==> config.mk <==
export PLATFORM = ihp-sg13g2
export DESIGN_NAME = fifo_window_reader_flat
export DESIGN_NICKNAME = d
export VERILOG_FILES = /design/src/rtl/fifo_window_reader_if.sv /design/src/rtl/fifo_window_reader.sv /design/src/flat_wrapper.sv
export SDC_FILE = /design/constraint.sdc
export NUM_CORES = 1
export LEC_CHECK = 0
export BUFFER_PORTS_ARGS = -buffer_cell sg13g2_buf_2
export CAP_MARGIN = 10
export CORE_MARGIN = 18
export CORE_UTILIZATION = 40
export DETAILED_ROUTE_END_ITERATION = 6
export GPL_TIMING_DRIVEN = 0
export HOLD_SLACK_MARGIN = 0.03
export PLACE_DENSITY = 0.68
export RECOVER_POWER = 25
export SLEW_MARGIN = 20
export SYNTH_ARGS = -nofsm -noshare
export SYNTH_HDL_FRONTEND = slang
export SYNTH_SLANG_ARGS = --single-unit
==> constraint.sdc <==
create_clock -name clk -period 1.75 [get_ports clk]
set_clock_uncertainty 0.1 [all_clocks]
set_input_delay 0.35 -clock clk [delete_from_list [all_inputs] [get_ports clk]]
set_output_delay 0.35 -clock clk [all_outputs]
set_load 0.03 [all_outputs]
==> src/rtl/fifo_window_reader_if.sv <==
// +--------------------------------------------------------------------------+
// | fifo_window_reader_if : FIFO drain + window handshake bundle             |
// | Rev 1.0                                                                  |
// +--------------------------------------------------------------------------+
`default_nettype none

interface fifo_window_reader_if #(
  parameter int DATA_W = 8,
  parameter int TAPS   = 3
);
  logic                   buffer_full;
  logic                   no_config;
  logic [DATA_W-1:0]      fifo_data;
  logic                   pop;
  logic [TAPS*DATA_W-1:0] win_data;
  logic                   win_valid;
  logic                   win_ready;
  logic                   busy;
  logic                   burst_done;
`ifdef FIFO_WINDOW_READER_SUM_EN
  logic [DATA_W+$clog2(TAPS)-1:0] window_sum;

  modport master (
    input  buffer_full, no_config, fifo_data, win_ready,
    output pop, win_data, win_valid, busy, burst_done, window_sum
  );
  modport slave (
    output buffer_full, no_config, fifo_data, win_ready,
    input  pop, win_data, win_valid, busy, burst_done, window_sum
  );
`else
  modport master (
    input  buffer_full, no_config, fifo_data, win_ready,
    output pop, win_data, win_valid, busy, burst_done
  );
  modport slave (
    output buffer_full, no_config, fifo_data, win_ready,
    input  pop, win_data, win_valid, busy, burst_done
  );
`endif
endinterface

`default_nettype wire

==> src/rtl/fifo_window_reader.sv <==
// +--------------------------------------------------------------------------+
// | fifo_window_reader : drains BURST FIFO entries into a TAPS-wide window   |
// | Optional macro FIFO_WINDOW_READER_SUM_EN adds a registered window_sum.   |
// | Rev 1.0                                                                  |
// +--------------------------------------------------------------------------+
`default_nettype none

module fifo_window_reader #(
  parameter int DATA_W = 8,
  parameter int TAPS   = 3,
  parameter int BURST  = 8
) (
  input  logic                 clk,
  input  logic                 reset,
  fifo_window_reader_if.master bus_if
);

  localparam int CNT_W  = $clog2(BURST + 1);
  localparam int FILL_W = $clog2(TAPS + 1);
  localparam int WIN_W  = TAPS * DATA_W;
  localparam logic [CNT_W-1:0]  BURST_CNT = CNT_W'(BURST);
  localparam logic [FILL_W-1:0] TAPS_CNT  = FILL_W'(TAPS);

  typedef enum logic [1:0] {
    IDLE = 2'd0,
    POP  = 2'd1,
    CAPT = 2'd2,
    OUT  = 2'd3
  } state_e;

  state_e             state_q, state_d;
  logic [WIN_W-1:0]   win_data_q, win_data_d;
  logic [FILL_W-1:0]  fill_cnt_q, fill_cnt_d;
  logic [CNT_W-1:0]   pop_cnt_q, pop_cnt_d;
  logic               pop_q;
  logic               win_valid_q;
  logic               busy_q;
  logic               w_handshake;
  logic               w_last;

`ifdef FIFO_WINDOW_READER_SUM_EN
  localparam int SUM_W = DATA_W + $clog2(TAPS);
  logic [SUM_W-1:0]   sum_q, sum_d;
`endif

  assign w_handshake = win_valid_q & bus_if.win_ready;
  assign w_last      = (pop_cnt_q == BURST_CNT);

  always_comb begin
    state_d    = state_q;
    win_data_d = win_data_q;
    fill_cnt_d = fill_cnt_q;
    pop_cnt_d  = pop_cnt_q;
    case (state_q)
      IDLE: begin
        if (bus_if.buffer_full && !bus_if.no_config) begin
          state_d    = POP;
          fill_cnt_d = '0;
          pop_cnt_d  = '0;
        end
      end
      POP: begin
        pop_cnt_d = pop_cnt_q + 1'b1;
        state_d   = CAPT;
      end
      CAPT: begin
        // Newest sample enters the low slice; the oldest falls off the top.
        win_data_d = {win_data_q[(TAPS-1)*DATA_W-1:0], bus_if.fifo_data};
        if (fill_cnt_q != TAPS_CNT) begin
          fill_cnt_d = fill_cnt_q + 1'b1;
        end
        state_d = (fill_cnt_d == TAPS_CNT) ? OUT : POP;
      end
      OUT: begin
        if (w_handshake) begin
          state_d = w_last ? IDLE : POP;
        end
      end
      default: state_d = IDLE;
    endcase

`ifdef FIFO_WINDOW_READER_SUM_EN
    sum_d = '0;
    for (int i = 0; i < TAPS; i++) begin
      sum_d = sum_d + SUM_W'(win_data_d[i*DATA_W +: DATA_W]);
    end
`endif
  end

  // Outputs are registered from the next state so they line up with state_q.
  always_ff @(posedge clk) begin
    if (reset) begin
      state_q     <= IDLE;
      win_data_q  <= '0;
      fill_cnt_q  <= '0;
      pop_cnt_q   <= '0;
      pop_q       <= 1'b0;
      win_valid_q <= 1'b0;
      busy_q      <= 1'b0;
`ifdef FIFO_WINDOW_READER_SUM_EN
      sum_q       <= '0;
`endif
    end else begin
      state_q     <= state_d;
      win_data_q  <= win_data_d;
      fill_cnt_q  <= fill_cnt_d;
      pop_cnt_q   <= pop_cnt_d;
      pop_q       <= (state_d == POP);
      win_valid_q <= (state_d == OUT);
      busy_q      <= (state_d != IDLE);
`ifdef FIFO_WINDOW_READER_SUM_EN
      sum_q       <= sum_d;
`endif
    end
  end

  assign bus_if.pop        = pop_q;
  assign bus_if.win_data   = win_data_q;
  assign bus_if.win_valid  = win_valid_q;
  assign bus_if.busy       = busy_q;
  // Pulses during the accepting cycle of the final window only.
  assign bus_if.burst_done = w_handshake & w_last;
`ifdef FIFO_WINDOW_READER_SUM_EN
  assign bus_if.window_sum = sum_q;
`endif

endmodule

`default_nettype wire

==> src/flat_wrapper.sv <==
// flat-port wrapper written by rule: the top's interface ports become plain ports
module fifo_window_reader_flat 
#(
  parameter int DATA_W = 8,
  parameter int TAPS   = 3,
  parameter int BURST  = 8
)
  (clk, reset, bus_if_buffer_full, bus_if_no_config, bus_if_fifo_data, bus_if_win_ready, bus_if_pop, bus_if_win_data, bus_if_win_valid, bus_if_busy, bus_if_burst_done);
  fifo_window_reader_if #(.DATA_W(DATA_W), .TAPS(TAPS)) bus_if_i ();
  input  logic clk;
  input  logic reset;
  input wire logic [$bits(bus_if_i.buffer_full)-1:0] bus_if_buffer_full;
  input wire logic [$bits(bus_if_i.no_config)-1:0] bus_if_no_config;
  input wire logic [$bits(bus_if_i.fifo_data)-1:0] bus_if_fifo_data;
  input wire logic [$bits(bus_if_i.win_ready)-1:0] bus_if_win_ready;
  output wire logic [$bits(bus_if_i.pop)-1:0] bus_if_pop;
  output wire logic [$bits(bus_if_i.win_data)-1:0] bus_if_win_data;
  output wire logic [$bits(bus_if_i.win_valid)-1:0] bus_if_win_valid;
  output wire logic [$bits(bus_if_i.busy)-1:0] bus_if_busy;
  output wire logic [$bits(bus_if_i.burst_done)-1:0] bus_if_burst_done;
  assign bus_if_i.buffer_full = bus_if_buffer_full;
  assign bus_if_i.no_config = bus_if_no_config;
  assign bus_if_i.fifo_data = bus_if_fifo_data;
  assign bus_if_i.win_ready = bus_if_win_ready;
  assign bus_if_pop = bus_if_i.pop;
  assign bus_if_win_data = bus_if_i.win_data;
  assign bus_if_win_valid = bus_if_i.win_valid;
  assign bus_if_busy = bus_if_i.busy;
  assign bus_if_burst_done = bus_if_i.burst_done;
  fifo_window_reader #(.DATA_W(DATA_W), .TAPS(TAPS), .BURST(BURST)) u_core (.clk(clk), .reset(reset), .bus_if(bus_if_i));
endmodule
==> ihp-sg13g2_excerpts/config.mk <==
# Some lines of ihp-sg13g2/config.mk
# The design's config.mk overrides what is set with ?=.
export DONT_USE_CELLS += \
sg13g2_lgcp_1 \
sg13g2_sighold \
sg13g2_slgcp_1 \
sg13g2_dfrbp_2
export MIN_ROUTING_LAYER    ?= Metal2
export MAX_ROUTING_LAYER    ?= Metal5
==> ihp-sg13g2_excerpts/tech.lef <==
# Some lines of ihp-sg13g2/lef/sg13g2_tech.lef
LAYER Metal1
  TYPE ROUTING ;
  DIRECTION HORIZONTAL ;
  PITCH 0.42 ;
  WIDTH 0.16 ;
END Metal1
LAYER Metal2
  TYPE ROUTING ;
  DIRECTION VERTICAL ;
  PITCH 0.48 ;
  WIDTH 0.20 ;
END Metal2
LAYER Metal3
  TYPE ROUTING ;
  DIRECTION HORIZONTAL ;
  PITCH 0.42 ;
  WIDTH 0.20 ;
END Metal3
LAYER Metal4
  TYPE ROUTING ;
  DIRECTION VERTICAL ;
  PITCH 0.48 ;
  WIDTH 0.20 ;
END Metal4
LAYER Metal5
  TYPE ROUTING ;
  DIRECTION HORIZONTAL ;
  PITCH 0.42 ;
  WIDTH 0.20 ;
END Metal5
# Some lines of ihp-sg13g2/lef/sg13g2_stdcell.lef
SITE CoreSite
  CLASS CORE ;
  SIZE 0.48 BY 3.78 ;
END CoreSite
==> ihp-sg13g2_excerpts/setRC.tcl <==
# Some lines of ihp-sg13g2/setRC.tcl
# Resistance in kohm and capacitance in pF, per um of wire. Final timing uses extracted values instead.
set_layer_rc -layer Metal2 -resistance 2.53519E-03 -capacitance 1.69121E-04
set_layer_rc -layer Metal3 -resistance 1.54329E-03 -capacitance 1.82832E-04
set_layer_rc -layer Metal4 -resistance 6.31424E-04 -capacitance 1.66454E-04
set_layer_rc -layer Metal5 -resistance 6.84051E-04 -capacitance 8.57431E-05
set_wire_rc -signal -resistance 2.07259E-03 -capacitance 1.73072E-04
set_wire_rc -clock -resistance 2.48603E-03 -capacitance 1.44812E-04
==> ihp-sg13g2_excerpts/cells.lib <==
/* Excerpt of the cell library that the flow read, with its values unchanged. It holds, for a
   selection of cell families, the type with the most instances after synthesis of the first run. It
   also covers part of the worst setup path after layout of the first run. Some of that path's arcs
   have their delay table, with only the index points near the path's slews and loads. Everything
   else is left out. */
/* ihp-sg13g2/lib/sg13g2_stdcell_typ_1p20V_25C.lib */
library (sg13g2_stdcell_typ_1p20V_25C) {
  delay_model : table_lookup;
  capacitive_load_unit (1,pf);
  leakage_power_unit : "1pW";
  time_unit : "1ns";
  voltage_unit : "1V";
  input_threshold_pct_fall : 50;
  input_threshold_pct_rise : 50;
  nom_temperature : 25;
  nom_voltage : 1.2;
  output_threshold_pct_fall : 50;
  output_threshold_pct_rise : 50;
  slew_lower_threshold_pct_fall : 20;
  slew_lower_threshold_pct_rise : 20;
  slew_upper_threshold_pct_fall : 80;
  slew_upper_threshold_pct_rise : 80;
  operating_conditions (sg13g2_stdcell_typ_1p20V_25C) {
    process : 1;
    temperature : 25;
    voltage : 1.2;
  }
  lu_table_template (TIMING_DELAY_7x7ds1) {
    variable_1 : input_net_transition;
    variable_2 : total_output_net_capacitance;
  }
  cell (sg13g2_a21oi_1) {
    area : 9.072;
    cell_leakage_power : 114.477;
    pin (Y) {
      direction : "output";
      function : "!((A1*A2)+B1)";
      timing () {
        related_pin : "A1";
        timing_sense : negative_unate;
        timing_type : combinational;
        cell_rise (TIMING_DELAY_7x7ds1) {
          index_1 ("0.0186, 0.0966");
          index_2 ("0.001, 0.0234, 0.039");
          values ( \
            "0.0469102, 0.178703, 0.268736", \
            "0.0726478, 0.211162, 0.301619" \
          );
        }
      }
    }
    pin (A1) {
      direction : "input";
      capacitance : 0.00301392;
    }
    pin (A2) {
      direction : "input";
      capacitance : 0.00304949;
    }
    pin (B1) {
      direction : "input";
      capacitance : 0.00287829;
    }
  }
  cell (sg13g2_buf_1) {
    area : 7.2576;
    pin (X) {
      direction : "output";
      function : "A";
      timing () {
        related_pin : "A";
        timing_sense : positive_unate;
        timing_type : combinational;
        cell_rise (TIMING_DELAY_7x7ds1) {
          index_1 ("0.0186, 0.0966");
          index_2 ("0.0234, 0.039, 0.0648, 0.108");
          values ( \
            "0.115315, 0.158891, 0.230819, 0.350969", \
            "0.149228, 0.192875, 0.26469, 0.385024" \
          );
        }
      }
    }
    pin (A) {
      direction : "input";
      capacitance : 0.00226339;
    }
  }
  cell (sg13g2_dfrbpq_1) {
    area : 48.9888;
    cell_leakage_power : 510.516;
    pin (Q) {
      direction : "output";
      function : "IQ";
    }
    pin (CLK) {
      direction : "input";
      capacitance : 0.00276968;
    }
    pin (D) {
      direction : "input";
      capacitance : 0.00141962;
    }
    pin (RESET_B) {
      direction : "input";
      capacitance : 0.00508666;
    }
    ff (IQ,IQN) {
      clear : "RESET_B'";
      clocked_on : "CLK";
      next_state : "D";
    }
  }
  cell (sg13g2_inv_1) {
    area : 5.4432;
    pin (Y) {
      direction : "output";
      function : "!(A)";
      timing () {
        related_pin : "A";
        timing_sense : negative_unate;
        timing_type : combinational;
        cell_fall (TIMING_DELAY_7x7ds1) {
          index_1 ("0.0186, 0.0966");
          index_2 ("0.001, 0.0234");
          values ( \
            "0.0198838, 0.0721482", \
            "0.0396842, 0.11785" \
          );
        }
      }
    }
    pin (A) {
      direction : "input";
      capacitance : 0.00286745;
    }
  }
  cell (sg13g2_nand2_1) {
    area : 7.2576;
    cell_leakage_power : 81.2456;
    pin (Y) {
      direction : "output";
      function : "!(A*B)";
      timing () {
        related_pin : "B";
        timing_sense : negative_unate;
        timing_type : combinational;
        cell_fall (TIMING_DELAY_7x7ds1) {
          index_1 ("0.174, 0.3294");
          index_2 ("0.001, 0.0234");
          values ( \
            "0.0739712, 0.196359", \
            "0.0923331, 0.247586" \
          );
        }
      }
    }
    pin (A) {
      direction : "input";
      capacitance : 0.00288593;
    }
    pin (B) {
      direction : "input";
      capacitance : 0.00297812;
    }
  }
  cell (sg13g2_nor2_1) {
    area : 7.2576;
    cell_leakage_power : 82.9235;
    pin (Y) {
      direction : "output";
      function : "!(A+B)";
    }
    pin (A) {
      direction : "input";
      capacitance : 0.00304068;
    }
    pin (B) {
      direction : "input";
      capacitance : 0.00291906;
    }
  }
}
### Yosys cells after proc, flatten, opt, wreduce, memory -nomap -nowiden

Cells that the tools add are included.

* input bits: 13
* bits in registers: 35
* output and inout port bits: 28

* multiplexer cells: 11
* equal/unequal tests: 9
* bitwise logic cells: 2
* $add $sub $neg: 2
* reductions and logical operators: 8

Operators by type and width (count)
* 2-bit 2-to-1 mux: 6
* 2-bit == test (second input constant): 4
* 2-bit one-hot mux with 4 select lines: 1
* 4-bit one-hot mux with 2 select lines: 1
* 2-bit nonzero test: 3
* 4-bit by 1-bit adder with 4-bit output (second input constant): 1
* 2-bit by 1-bit == test with 1-bit output (second input constant): 2
* 4-bit == test (second input constant): 1
* 4-bit 2-to-1 mux: 1
* 2-bit one-hot mux with 2 select lines: 1
* 2-bit AND reduction: 2
* 2-bit by 1-bit adder with 2-bit output (second input constant): 1
* 1-bit bitwise AND: 2
* 2-bit zero test: 1
* 2-bit by 1-bit != test with 1-bit output (second input constant): 1
* 2-bit != test (second input constant): 1
* 1-bit logical AND: 1
* 1-bit zero test: 1
* 1-bit 2-to-1 mux: 1

### Depth between registers and ports, before layout

Gate-level depths: netlist of the first run.

* depth after elaboration: 7
* mapped depth: 5

### Worst setup path after synthesis of the first run

OpenSTA, ideal clock, no wires.

* kind: input to output
* from: input bus_if_win_ready
* to: output bus_if_burst_done
* data arrival time: 816 ps
* slack: 484 ps
* data required time: 1300 ps
* stages on the path: 2
* cell sequence: nand2_1 nor4_1

* word-level cells in the longest chain between the ends: 2

RTL lines
* start: declaration: RTL line flat_wrapper.sv:15 `input wire logic [$bits(bus_if_i.win_ready)-1:0] bus_if_win_ready;`
* 1-bit bitwise AND: RTL line fifo_window_reader.sv:46 `assign w_handshake = win_valid_q & bus_if.win_ready;`
* 1-bit bitwise AND: RTL line fifo_window_reader.sv:122 `assign bus_if.burst_done = w_handshake & w_last;`
* end: declaration: RTL line flat_wrapper.sv:20 `output wire logic [$bits(bus_if_i.burst_done)-1:0] bus_if_burst_done;`

No other way between the ends.

### Final worst setup path of the first run

* from: register u_core.state_q[1]
* to: register u_core.win_data_q[23], in the netlist u_core.bus_if.win_data[23]

* word-level cells in the longest chain between the ends: 1

RTL lines
* start: declaration: RTL line fifo_window_reader.sv:31 `state_e state_q, state_d;`
* start signal: assignment: RTL line fifo_window_reader.sv:104 `state_q <= state_d;`
* 2-bit == test: RTL line fifo_window_reader.sv:54 `case (state_q)`
* end signal: assignment: RTL line fifo_window_reader.sv:105 `win_data_q <= win_data_d;`
* end: declaration: RTL line fifo_window_reader.sv:32 `logic [WIN_W-1:0] win_data_q, win_data_d;`

No other way between the ends.
A chain may end at the register's enable or synchronous reset.

### The excerpt's cells in the synthesized netlist of the first run

Instances and area
* nand2_1: count 53, area of all instances 384.7 sq um
* dfrbpq_1: count 35, area of all instances 1714.6 sq um
* a21oi_1: count 29, area of all instances 263.1 sq um
* nor2_1: count 10, area of all instances 72.6 sq um
* buf_1: count 4, area of all instances 29.0 sq um
* inv_1: count 2, area of all instances 10.9 sq um
* types not in the excerpt (19): count 37, area of all instances 422.6 sq um
* total: count 170, area of all instances 2897.5 sq um

### Worst setup path after layout of the first run, arc by arc

Extracted parasitics: loads include the wires, and delays are computed at the effective capacitance, not at the whole load.

* kind: register to register
* clock arrival at the launching flip-flop: 0.2198 ns

Arcs
* dfrbpq_1: pins CLK to Q, transitions rise to rise, input wire delay 0.0000 ns, input transition 0.0367 ns, fanout 2, load 0.0141 pF, cell delay 0.2031 ns, output arrival 0.4229 ns
* inv_1: pins A to Y, transitions rise to fall, input wire delay 0.0002 ns, input transition 0.0657 ns, fanout 3, load 0.0129 pF, cell delay 0.0679 ns, output arrival 0.4910 ns
* nor2_1: pins B to Y, transitions fall to rise, input wire delay 0.0001 ns, input transition 0.0539 ns, fanout 7, load 0.0477 pF, cell delay 0.3236 ns, output arrival 0.8146 ns
* buf_8: pins A to X, transitions rise to rise, input wire delay 0.0009 ns, input transition 0.3995 ns, fanout 3, load 0.0148 pF, cell delay 0.1710 ns, output arrival 0.9865 ns
* buf_1: pins A to X, transitions rise to rise, input wire delay 0.0002 ns, input transition 0.0386 ns, fanout 8, load 0.0450 pF, cell delay 0.1834 ns, output arrival 1.1701 ns
* nand2_1: pins B to Y, transitions rise to fall, input wire delay 0.0003 ns, input transition 0.1882 ns, fanout 1, load 0.0038 pF, cell delay 0.0914 ns, output arrival 1.2618 ns
* a21oi_1: pins A1 to Y, transitions fall to rise, input wire delay 0.0000 ns, input transition 0.0531 ns, fanout 1, load 0.0080 pF, cell delay 0.1002 ns, output arrival 1.3621 ns

* data arrival time: 1.3622 ns
* data required time: 1.7343 ns
* slack: 0.3721 ns

==> summary.txt, run 1 <==
Cell Int Power: 1.32 mW
clock-pin slew of the registers on the worst-case setup and hold paths: 0.04 ns
average wire per cell in the routed design: 20.5 µm
Clock Tree Root: buf_4
min cycle time layout: 1.38 ns
number of antenna violations at the first check in global routing: 0
leading cell types in the layout, fill and taps excluded: nand2_1, buf_2, dfrbpq_1, tiehi, a21oi_1
maximum frequency from static timing analysis: 726 MHz
combined global-route utilization of all metal layers: 5.60%
endpoint of the worst setup timing path: u_core.bus_if.win_data[23]
type of element capturing the critical path: register
FP Rows: 22
maximum number of pins on one net before global-route repair: 9
drt total wl: 5460 µm
DIE WIDTH: 121 µm
Clock Power Share: 24.8%
result of the run: finished clean
wire length of the first global-routing pass: 8440 µm
maximum fanout along the worst path: 8
fraction of layout cells with a size suffix above 1: 19.5%
RR Startpoint: u_core.state_q[1]
clock tree buffer depth: 2
number of buffers created by CTS: 9
Post-Synthesis Cells: 170
per-instance average area after synthesis: 17.0 µm²
total negative slack: 0 ns
Crit. Startpoint: u_core.state_q[1]
headroom to the max-slew limit: 84.1%
Clock Latency Late Sink: 0.22 ns
sequential element share of the synthesized area: 59.2%
class of the tightest hold or removal check: in2reg
share of power burned in registers: 70.2%
worst reg2reg path depth: 6
detailed router's first-iteration violation count: 37
worst ir drop on vdd: 0.00539 V
post-layout instance count excluding filler cells: 266
core box area: 7030 µm²
fraction of power spent switching nets: 15.8%
post-cts hold buffer count: 0
number of max-slew violations in the final report: 0
starting utilization of the core area: 41.2%
via count of the first global-routing pass: 1,323
Tap Cells: 0
endpoint of the worst register-to-register path: u_core.bus_if.win_data[23]
unrepaired setup endpoints after global routing: no
detailed-routing wirelength on Metal2: 3050 µm
floorplan die height: 121 µm
buffers inserted during post-CTS setup optimization: 0
Via Count: 1,312
average vias per placed instance: 4.93
number of routed nets with antenna violations: 0
ratio of final minimum period to clock period: 78.7%
level count of the clock H-tree: 3
I/O Buffers: 39
number of inserted diodes: 0
dpl cells: 252
Metal3 Routed Length: 2360 µm
share of the core filled with cells: 52.8%
required time at the endpoint of the critical path: 1.73 ns
routability congestion estimate: 0.491
total grt overflow: 0
fin nets: 276
HPWL after DPL: 4260 µm
Max Cap Viol: 0
die area: 14,700 µm²
CP startpoint kind: register
critical path class: reg2reg
number of design rule violations left after detail routing: 0
R2R setup slack: 0.37 ns
hold violation total from the final report: 0
number of top-level pins: 41
TritonCTS clock tree: built
area growth from synthesis to layout: 28.0%
Min Hold Slack: 0.191 ns
transition at the pin with the smallest max-transition slack: 0.400 ns
distinct cell type count of the synthesized netlist: 25
Power Dens Cells: 423 nW/µm²
warnings from Yosys: 1
switching power: 0.248 mW
first drt pass iteration count: 4
number of cells upsized or downsized after cts: 0
critical path arrival: 1.36 ns
setup violators final: 0
static leakage: 221 nW
max-fanout violation count: 0
leading cell type in the layout, fill and taps excluded: nand2_1
sink count of the clock tree: 35
number of storage elements in the synthesis netlist: 35
Combinational Power Share: 5.0%
Cell Area, Synth: 2900 µm²
routed length on Metal4: 50 µm
## synthesized netlist by cell type, drive strengths merged
master	n	area share [%]
a21o	1	0.50
a21oi	29	9.1
a221oi	1	0.50
a22oi	3	1.1
and2	2	0.63
and3	1	0.44
buf	10	4.4
dfrbpq	35	59
inv	2	0.38
mux2	1	0.63
nand2	54	14
nand2b	6	2.1
nand3	1	0.31
nand3b	1	0.44
nor2	11	2.9
nor2b	2	0.63
nor3	3	0.94
nor4	2	0.75
o21ai	4	1.3
tiehi	1	0.25
## stage by stage
step / setup WS, ns / instance area (µm²) / power, mW
5_1_grt: 0.270 / 3710 / 1.63
6_report: 0.372 / 3710 / 1.57
3_5_place_dp: 0.576 / 3560 / 1.19
2_1_floorplan: 0.484 / 3140 / 1.16
4_1_cts: 0.432 / 3720 / 1.58
3_3_place_gp: 0.570 / 3500 / 1.19
## worst min path at each step
stage                                    start                    endpoint  slack, ns  depth (start not counted)
floorplan                 u_core.fill_cnt_q[0]        u_core.fill_cnt_q[0]       0.19                          2
global placement    u_core.bus_if.win_data[16]  u_core.bus_if.win_data[16]       0.19                          2
detailed placement   u_core.bus_if.win_data[0]   u_core.bus_if.win_data[8]       0.19                          2
CTS                        bus_if_fifo_data[5]   u_core.bus_if.win_data[5]       0.19                          3
global route               bus_if_fifo_data[4]   u_core.bus_if.win_data[4]       0.17                          3
finish                     bus_if_fifo_data[7]   u_core.bus_if.win_data[7]       0.19                          3
## metal layers
layer / vias up / share of wire [%] / global-route usage [%]
Metal5: - / 0 / 0
Metal1: 741 / - / -
Metal2: 561 / 56 / 14.6
Metal3: 10 / 43 / 8.54
Metal4: 0 / 0.92 / 0
## flip-flops by register name, summed over array words and instances (netlist names)
name	cells
u_core.pop_cnt_q	4
u_core.fill_cnt_q	2
u_core.bus_if.win_valid	1
u_core.bus_if.win_data	24
u_core.bus_if.pop	1
u_core.state_q	2
u_core.bus_if.busy	1
## power groups by stage
stage / clock (mW) / sequential (mW) / combinational (mW)
6_report: 0.389 / 1.10 / 0.0785
5_1_grt: 0.435 / 1.10 / 0.0884
4_1_cts: 0.397 / 1.10 / 0.0792
3_5_place_dp: 0 / 1.11 / 0.0788
3_3_place_gp: 0 / 1.11 / 0.0748
2_1_floorplan: 0 / 1.12 / 0.0429
## final cells by class
cell class                      instances  area [µm²]
Timing Repair Buffer                   48         414
Clock buffer                            9         131
Multi-Input combinational cell        122        1030
Clock inverter                          5        27.2
Fill cell                             409        3320
Buffer                                 10         125
Sequential cell                        35        1710
Inverter                                2        10.9
Tie cell                               35         254
## worst max-delay path, stage by stage, from the launching register on
cell	delay [ns]
dfrbpq_1	0.20
inv_1	0.07
nor2_1	0.32
buf_8	0.17
buf_1	0.18
nand2_1	0.09
a21oi_1	0.10
## cells by family after synthesis
kind of cell    share of synthesized area (%)
simple gates                             22.7
compound gates                           12.5
flops                                    59.2
buf+inv                                  4.76
mux                                     0.626
other cells                             0.250
(Power assumes the default switching activity.)
==> run 2, diff against run 1 <==
- ABC_AREA: not set -> 1
- clock period: 1.75 -> 1.3 ns (I/O delays scaled with it)
==> run 2 against run 1 <==
  * Non-clock buffer count is 1 lower
  * Combinational power grew to 3.0 times the previous value
  * Sequential share of layout area hardly changed
  * Count of clock-buffer cells in the layout stayed put
  * Power is 48% higher
  * Sequential power is 43% higher
  * Worst hold slack worse by 0.097 ns
  * Critical path type is now in2reg
==> summary.txt, run 2 <==
result of the run: finished clean (unchanged)
sequential element share of the synthesized area: 59.0% (was 59.2%)
post-cts hold buffer count: 0 (unchanged)
number of buffers created by CTS: 9 (unchanged)
average vias per placed instance: 4.76 (was 4.93)
Cell Area, Synth: 2910 µm² (was 2900 µm²)
Clock Latency Late Sink: 0.23 ns (was 0.22 ns)
synthesized-area fraction occupied by and/or/nand/nor cells: 8.73% (was 22.7%)
Cell Int Power: 1.89 mW (was 1.32 mW)
total grt overflow: 0 (unchanged)
leading cell type in the layout, fill and taps excluded: inv_1 (was nand2_1)
number of max-slew violations in the final report: 0 (unchanged)
number of routed nets with antenna violations: 0 (unchanged)
I/O Buffers: 40 (was 39)
maximum fanout along the worst path: 8 (unchanged)
hold violation total from the final report: 0 (unchanged)
fraction of power spent switching nets: 18.6% (was 15.8%)
Combinational Power Share: 10.2% (was 5.0%)
routability congestion estimate: 0.491 (about the same)
switching power: 0.433 mW (was 0.248 mW)
Max Cap Viol: 0 (unchanged)
share of power burned in registers: 67.3% (was 70.2%)
Clock Tree Root: buf_4 (unchanged)
average wire per cell in the routed design: 20.0 µm (was 20.5 µm)
number of top-level pins: 41 (unchanged)
critical path class: in2reg (was reg2reg)
type of element capturing the critical path: register (unchanged)
via count of the first global-routing pass: 1,392 (was 1,323)
fraction of synthesized cell area in xor and xnor cells: 0% (unchanged)
ratio of final minimum period to clock period: 91.0%
top cell type by total area after synthesis: dfrbpq_1 (unchanged)
maximum number of pins on one net before global-route repair: 9 (unchanged)
count of filler cells inserted in the layout: 420 (was 409)
share of cell area taken by muxes after synthesis: 0% (was 0.626%)
clock-pin slew of the registers on the worst-case setup and hold paths: 0.04 ns (about the same)
required time at the endpoint of the critical path: 1.30 ns (was 1.73 ns)
fraction of layout cells with a size suffix above 1: 20.5% (was 19.5%)
clock tree buffer depth: 2 (unchanged)
unrepaired setup endpoints after global routing: no (unchanged)
core box area: 7070 µm² (was 7030 µm²)
dominant combinational cell family by area after synthesis: compound AO/OA/AOI/OAI gates (was simple AND/OR/NAND/NOR gates)
level count of the clock H-tree: 3 (unchanged)
fraction of the mapped netlist area in compound gates: 18.7% (was 12.5%)
CP startpoint kind: input pin (was register)
wire length of the first global-routing pass: 8440 µm (unchanged)
Via Count: 1,277 (was 1,312)
distinct cell type count of the synthesized netlist: 19 (was 25)
detailed-routing wirelength on Metal2: 3090 µm (was 3050 µm)
total negative slack: 0 ns (unchanged)
Post-Synthesis Cells: 172 (was 170)
Tap Cells: 0 (unchanged)
R2R setup slack: 0.15 ns (was 0.37 ns)
max-fanout violation count: 0 (unchanged)
Min-Delay Path Depth: 2 (was 3)
Clock Power Share: 22.5% (was 24.8%)
static leakage: 226 nW (was 221 nW)
warnings from Yosys: 1 (unchanged)
drt total wl: 5350 µm (was 5460 µm)
fin nets: 278 (was 276)
number of antenna violations at the first check in global routing: 0 (unchanged)
leading cell types in the layout, fill and taps excluded: inv_1, dfrbpq_1, tiehi (was nand2_1, buf_2, dfrbpq_1, tiehi, a21oi_1)
transition at the pin with the smallest max-transition slack: 0.216 ns (was 0.400 ns)
combined global-route utilization of all metal layers: 5.53% (was 5.60%)
cell types with the largest area share after synthesis: dfrbpq_1, a21oi_1, o21ai_1, inv_1, buf_8 (was dfrbpq_1, nand2_1, a21oi_1, nor2_1, buf_8)
number of flip-flops in the largest register: 24 (unchanged)
detailed router's first-iteration violation count: 29 (was 37)
area share of the leading cell type in the synthesized netlist: 59.0% (was 59.2%)
first drt pass iteration count: 4 (unchanged)
routed length on Metal4: 119 µm (was 50 µm)
worst reg2reg path depth: 7 (was 6)
critical path arrival: 1.18 ns (was 1.36 ns)
HPWL after DPL: 4170 µm (was 4260 µm)
Min Hold Slack: 0.0938 ns (was 0.191 ns)
sink count of the clock tree: 35 (unchanged)
die area: 14,700 µm² (about the same)
number of inserted diodes: 0 (unchanged)
class of the tightest hold or removal check: in2reg (unchanged)
TritonCTS clock tree: built (unchanged)
area growth from synthesis to layout: 27.6% (was 28.0%)
min cycle time layout: 1.18 ns
Synth Flop Type: dfrbpq_1 (unchanged)
number of cells upsized or downsized after cts: 0 (unchanged)
maximum frequency from static timing analysis: 845 MHz
starting utilization of the core area: 41.2% (about the same)
Metal3 Routed Length: 2140 µm (was 2360 µm)
worst ir drop on vdd: 0.00391 V (was 0.00539 V)
headroom to the max-slew limit: 91.4% (was 84.1%)
FP Rows: 22 (unchanged)
floorplan die height: 121 µm (about the same)
Power Dens Cells: 627 nW/µm² (was 423 nW/µm²)
number of design rule violations left after detail routing: 0 (unchanged)
DIE WIDTH: 121 µm (about the same)
number of storage elements in the synthesis netlist: 35 (unchanged)
buffers inserted during post-CTS setup optimization: 0 (unchanged)
setup violators final: 0 (unchanged)
per-instance average area after synthesis: 16.9 µm² (was 17.0 µm²)
top cell types by occurrence after synthesis: dfrbpq_1, inv_1, a21oi_1 (was nand2_1, dfrbpq_1, a21oi_1)
-- run 2: cell count changes in the layout (fill, tap and decap cells not counted), moves of 4 or more --
cell     before  now
nand2_1      53   16
inv_1         7   40
o21ai_1       4   29
buf_2        38   33
nor2_1       11    7
-- run 2: layer usage --
| layer | part of all wire, % | GRT usage (%) |
|---|---|---|
| Metal5 | 0 | 0 |
| Metal4 | 2.2 | 0.293 |
| Metal3 | 40 | 7.84 |
| Metal2 | 58 | 14.9 |
-- run 2: through the flow --
step / util [%] / area (µm²) / setup slack (ns) / total power, mW / std cells
final: 52.5 / 3710 / 0.117 / 2.33 / 268
after detailed placement: 50.6 / 3580 / -0.131 / 1.83 / 254
after global placement: 49.8 / 3520 / 0.276 / 1.82 / 246
after floorplan: - / 3160 / 0.365 / 1.74 / 206
after CTS: 52.9 / 3730 / 0.105 / 2.35 / 268
after global routing: 52.5 / 3710 / 0.0380 / 2.42 / 268
-- run 2: power groups by stage --
| stage | Sequential [mW] | Combinational [mW] | Clock (mW) |
|---|---|---|---|
| floorplan | 1.63 | 0.110 | 0 |
| global placement | 1.58 | 0.234 | 0 |
| detailed placement | 1.58 | 0.243 | 0 |
| CTS | 1.57 | 0.244 | 0.541 |
| global route | 1.57 | 0.263 | 0.584 |
| finish | 1.57 | 0.237 | 0.524 |
-- run 2: final timing paths --
| check | start | end |
|---|---|---|
| setup reg to reg | u_core.state_q[1] | u_core.fill_cnt_q[0] |
| hold reg to reg | u_core.pop_cnt_q[2] | u_core.pop_cnt_q[2] |
| setup / recovery | reset | u_core.bus_if.win_data[14] |
| hold / removal | reset | u_core.pop_cnt_q[1] |
-- run 2: cells by family after synthesis --
logic type,after synthesis
flip-flops,35
AND/OR/NAND/NOR,30
AO/OA/AOI/OAI,60
buffers and inverters,46
other,1
-- run 2: area by class of cell --
class	count	area (µm²)	area share (%)
inverter	37	209	5.62
buffer	9	180	4.84
clock inverter	5	27.2	0.733
timing repair buffer	48	406	10.9
tie	35	254	6.84
sequential	35	1710	46.2
multi-input combinational	90	791	21.3
clock buffer	9	131	3.52
-- run 2: worst max-delay path, cell delays in order --
cell and delay, ns:
buf_2 0.09, inv_1 0.07, buf_8 0.08, buf_1 0.20, buf_8 0.13, buf_1 0.19
o21ai_1 0.09, a21oi_1 0.07
==> run 3, diff against run 2 <==
- CORE_UTILIZATION: 40 -> 35
- PLACE_DENSITY: 0.68 -> 0.62
==> run 3 against run 2 <==
  * Die area up 10%
  * Non-clock buffer count unchanged
  * Maximum frequency up 0.44%
  * Highest routed layer unchanged
  * Critical path type unchanged
  * Worst hold slack better by 0.0016 ns
  * Combinational power about the same
  * Cell count unchanged
  * Critical endpoint is now u_core.bus_if.win_data[11]
  * Routed wire length up 1.2%
  * Count of clock-buffer cells in the layout unchanged
==> summary.txt, run 3 (same netlist as run 2, synthesis figures left out) <==
total negative slack: 0 ns (unchanged)
unrepaired setup endpoints after global routing: no (unchanged)
fraction of layout cells with a size suffix above 1: 20.5% (unchanged)
transition at the pin with the smallest max-transition slack: 0.211 ns (was 0.216 ns)
wire length of the first global-routing pass: 8480 µm (was 8440 µm)
I/O Buffers: 40 (unchanged)
Slowest Stage Delay on Critical Path: 0.19 ns (was 0.20 ns)
floorplan die height: 127 µm (was 121 µm)
number of routed nets with antenna violations: 0 (unchanged)
worst slack after detailed placement: -0.142 ns (was -0.131 ns)
R2R setup slack: 0.13 ns (was 0.15 ns)
number of max-slew violations in the final report: 0 (unchanged)
level count of the clock H-tree: 3 (unchanged)
min setup slack post-route: 0.122 ns (was 0.117 ns)
max-fanout violation count: 0 (unchanged)
cell type of the slowest stage on the worst timing path: buf_1 (unchanged)
number of top-level pins: 41 (unchanged)
number of inserted diodes: 0 (unchanged)
HPWL after DPL: 4280 µm (was 4170 µm)
static leakage: 273 nW (was 226 nW)
TritonCTS clock tree: built (unchanged)
die area: 16,200 µm² (was 14,700 µm²)
Tap Cells: 0 (unchanged)
Max Cap Viol: 0 (unchanged)
share of the core filled with cells: 47.0% (was 52.5%)
sink count of the clock tree: 35 (unchanged)
Power Dens Cells: 625 nW/µm² (was 627 nW/µm²)
fraction of power spent switching nets: 18.4% (was 18.6%)
Via Count: 1,234 (was 1,277)
fin nets: 278 (unchanged)
min cycle time layout: 1.18 ns (about the same)
share of power burned in registers: 67.5% (was 67.3%)
Cell Int Power: 1.89 mW (about the same)
clock tree buffer depth: 2 (unchanged)
critical path arrival: 1.17 ns (was 1.18 ns)
worst hold endpoint: u_core.pop_cnt_q[1] (unchanged)
RR Startpoint: u_core.state_q[1] (unchanged)
detailed router's first-iteration violation count: 52 (was 29)
Crit. Startpoint: reset (unchanged)
result of the run: finished clean (unchanged)
combined global-route utilization of all metal layers: 5.07% (was 5.53%)
setup violators final: 0 (unchanged)
core box area: 7890 µm² (was 7070 µm²)
hold path startpoint: reset (unchanged)
buffers inserted during post-CTS setup optimization: 0 (unchanged)
leading cell types in the layout, fill and taps excluded: inv_1, dfrbpq_1, tiehi (unchanged)
leading cell type in the layout, fill and taps excluded: inv_1 (unchanged)
headroom to the max-slew limit: 91.6% (was 91.4%)
area growth from synthesis to layout: 27.5% (was 27.6%)
Clock Tree Root: buf_4 (unchanged)
DIE WIDTH: 127 µm (was 121 µm)
type of element capturing the critical path: register (unchanged)
ratio of final minimum period to clock period: 90.6% (was 91.0%)
routability congestion estimate: 0.488 (was 0.491)
drt total wl: 5410 µm (was 5350 µm)
number of buffers created by CTS: 9 (unchanged)
required time at the endpoint of the critical path: 1.30 ns (about the same)
Min-Delay Path Depth: 2 (unchanged)
cell area reported after detailed placement: 3580 µm² (unchanged)
endpoint of the worst register-to-register path: u_core.bus_if.win_data[19] (was u_core.fill_cnt_q[0])
worst ir drop on vdd: 0.00445 V (was 0.00391 V)
Clock Power Share: 22.3% (was 22.5%)
starting utilization of the core area: 36.9% (was 41.2%)
Min Hold Slack: 0.0954 ns (was 0.0938 ns)
FP Rows: 23 (was 22)
critical path class: in2reg (unchanged)
chain of cells forming the critical path: buf_2 -> inv_1 -> buf_8 -> buf_1 -> buf_8 -> buf_1 -> o21ai_1 -> a21oi_1 (unchanged)
worst reg2reg path depth: 7 (unchanged)
number of cells upsized or downsized after cts: 0 (unchanged)
average wire per cell in the routed design: 20.2 µm (was 20.0 µm)
number of design rule violations left after detail routing: 0 (unchanged)
via count of the first global-routing pass: 1,350 (was 1,392)
average vias per placed instance: 4.60 (was 4.76)
CP startpoint kind: input pin (unchanged)
number of flip-flops in the largest register: 24 (unchanged)
switching power: 0.426 mW (was 0.433 mW)
final std cell area, no fill: 3710 µm² (about the same)
clock-pin slew of the registers on the worst-case setup and hold paths: 0.04 ns (about the same)
maximum frequency from static timing analysis: 849 MHz (was 845 MHz)
hold violation total from the final report: 0 (unchanged)
Clock Latency Late Sink: 0.22 ns (was 0.23 ns)
maximum number of pins on one net before global-route repair: 9 (unchanged)
total grt overflow: 0 (unchanged)
first drt pass iteration count: 4 (unchanged)
Combinational Power Share: 10.2% (about the same)
number of antenna violations at the first check in global routing: 0 (unchanged)
post-cts hold buffer count: 0 (unchanged)
maximum fanout along the worst path: 8 (unchanged)
class of the tightest hold or removal check: in2reg (unchanged)
[run 3: worst max path at each step]
| stage | to | slack (ns) |
|---|---|---|
| finish | u_core.bus_if.win_data[11] | 0.12 |
| CTS | u_core.bus_if.win_data[23] | 0.1 |
| global route | bus_if_burst_done | 0.03 |
| global placement | bus_if_burst_done | 0.27 |
| detailed placement | u_core.bus_if.win_data[23] | -0.14 |
| floorplan | bus_if_burst_done | 0.37 |
[run 3: power groups by stage]
stage                     Combinational (mW)  Sequential [mW]  Clock, mW
after floorplan                        0.110             1.63          0
after global placement                 0.236             1.58          0
after detailed placement               0.245             1.58          0
after CTS                              0.245             1.57      0.541
after global routing                   0.262             1.57      0.586
final                                  0.237             1.56      0.518
[run 3: area by class of cell]
cell class | count | area [µm²]
Fill cell | 502 | 4180
Sequential cell | 35 | 1710
Timing Repair Buffer | 48 | 408
Inverter | 37 | 203
Multi-Input combinational cell | 90 | 791
Clock inverter | 5 | 27.2
Clock buffer | 9 | 131
Tie cell | 35 | 254
Buffer | 9 | 180
[run 3: worst max-delay path, delay by kind of cell]
family | cells | cell delay [ns]
buf+inv | 6 | 0.75
compound gates | 2 | 0.16
[run 3: through the flow]
stage / power (mW) / std cells
final: 2.32 / 268
after global routing: 2.42 / 268
after CTS: 2.35 / 268
after detailed placement: 1.83 / 254
after global placement: 1.82 / 246
after floorplan: 1.74 / 206
[run 3: routing by layer]
metal / GRT usage, % / routed length, µm
Metal3: 7.63 / 2250
Metal2: 13.3 / 3120
Metal4: 0 / 42
Metal5: 0 / 0
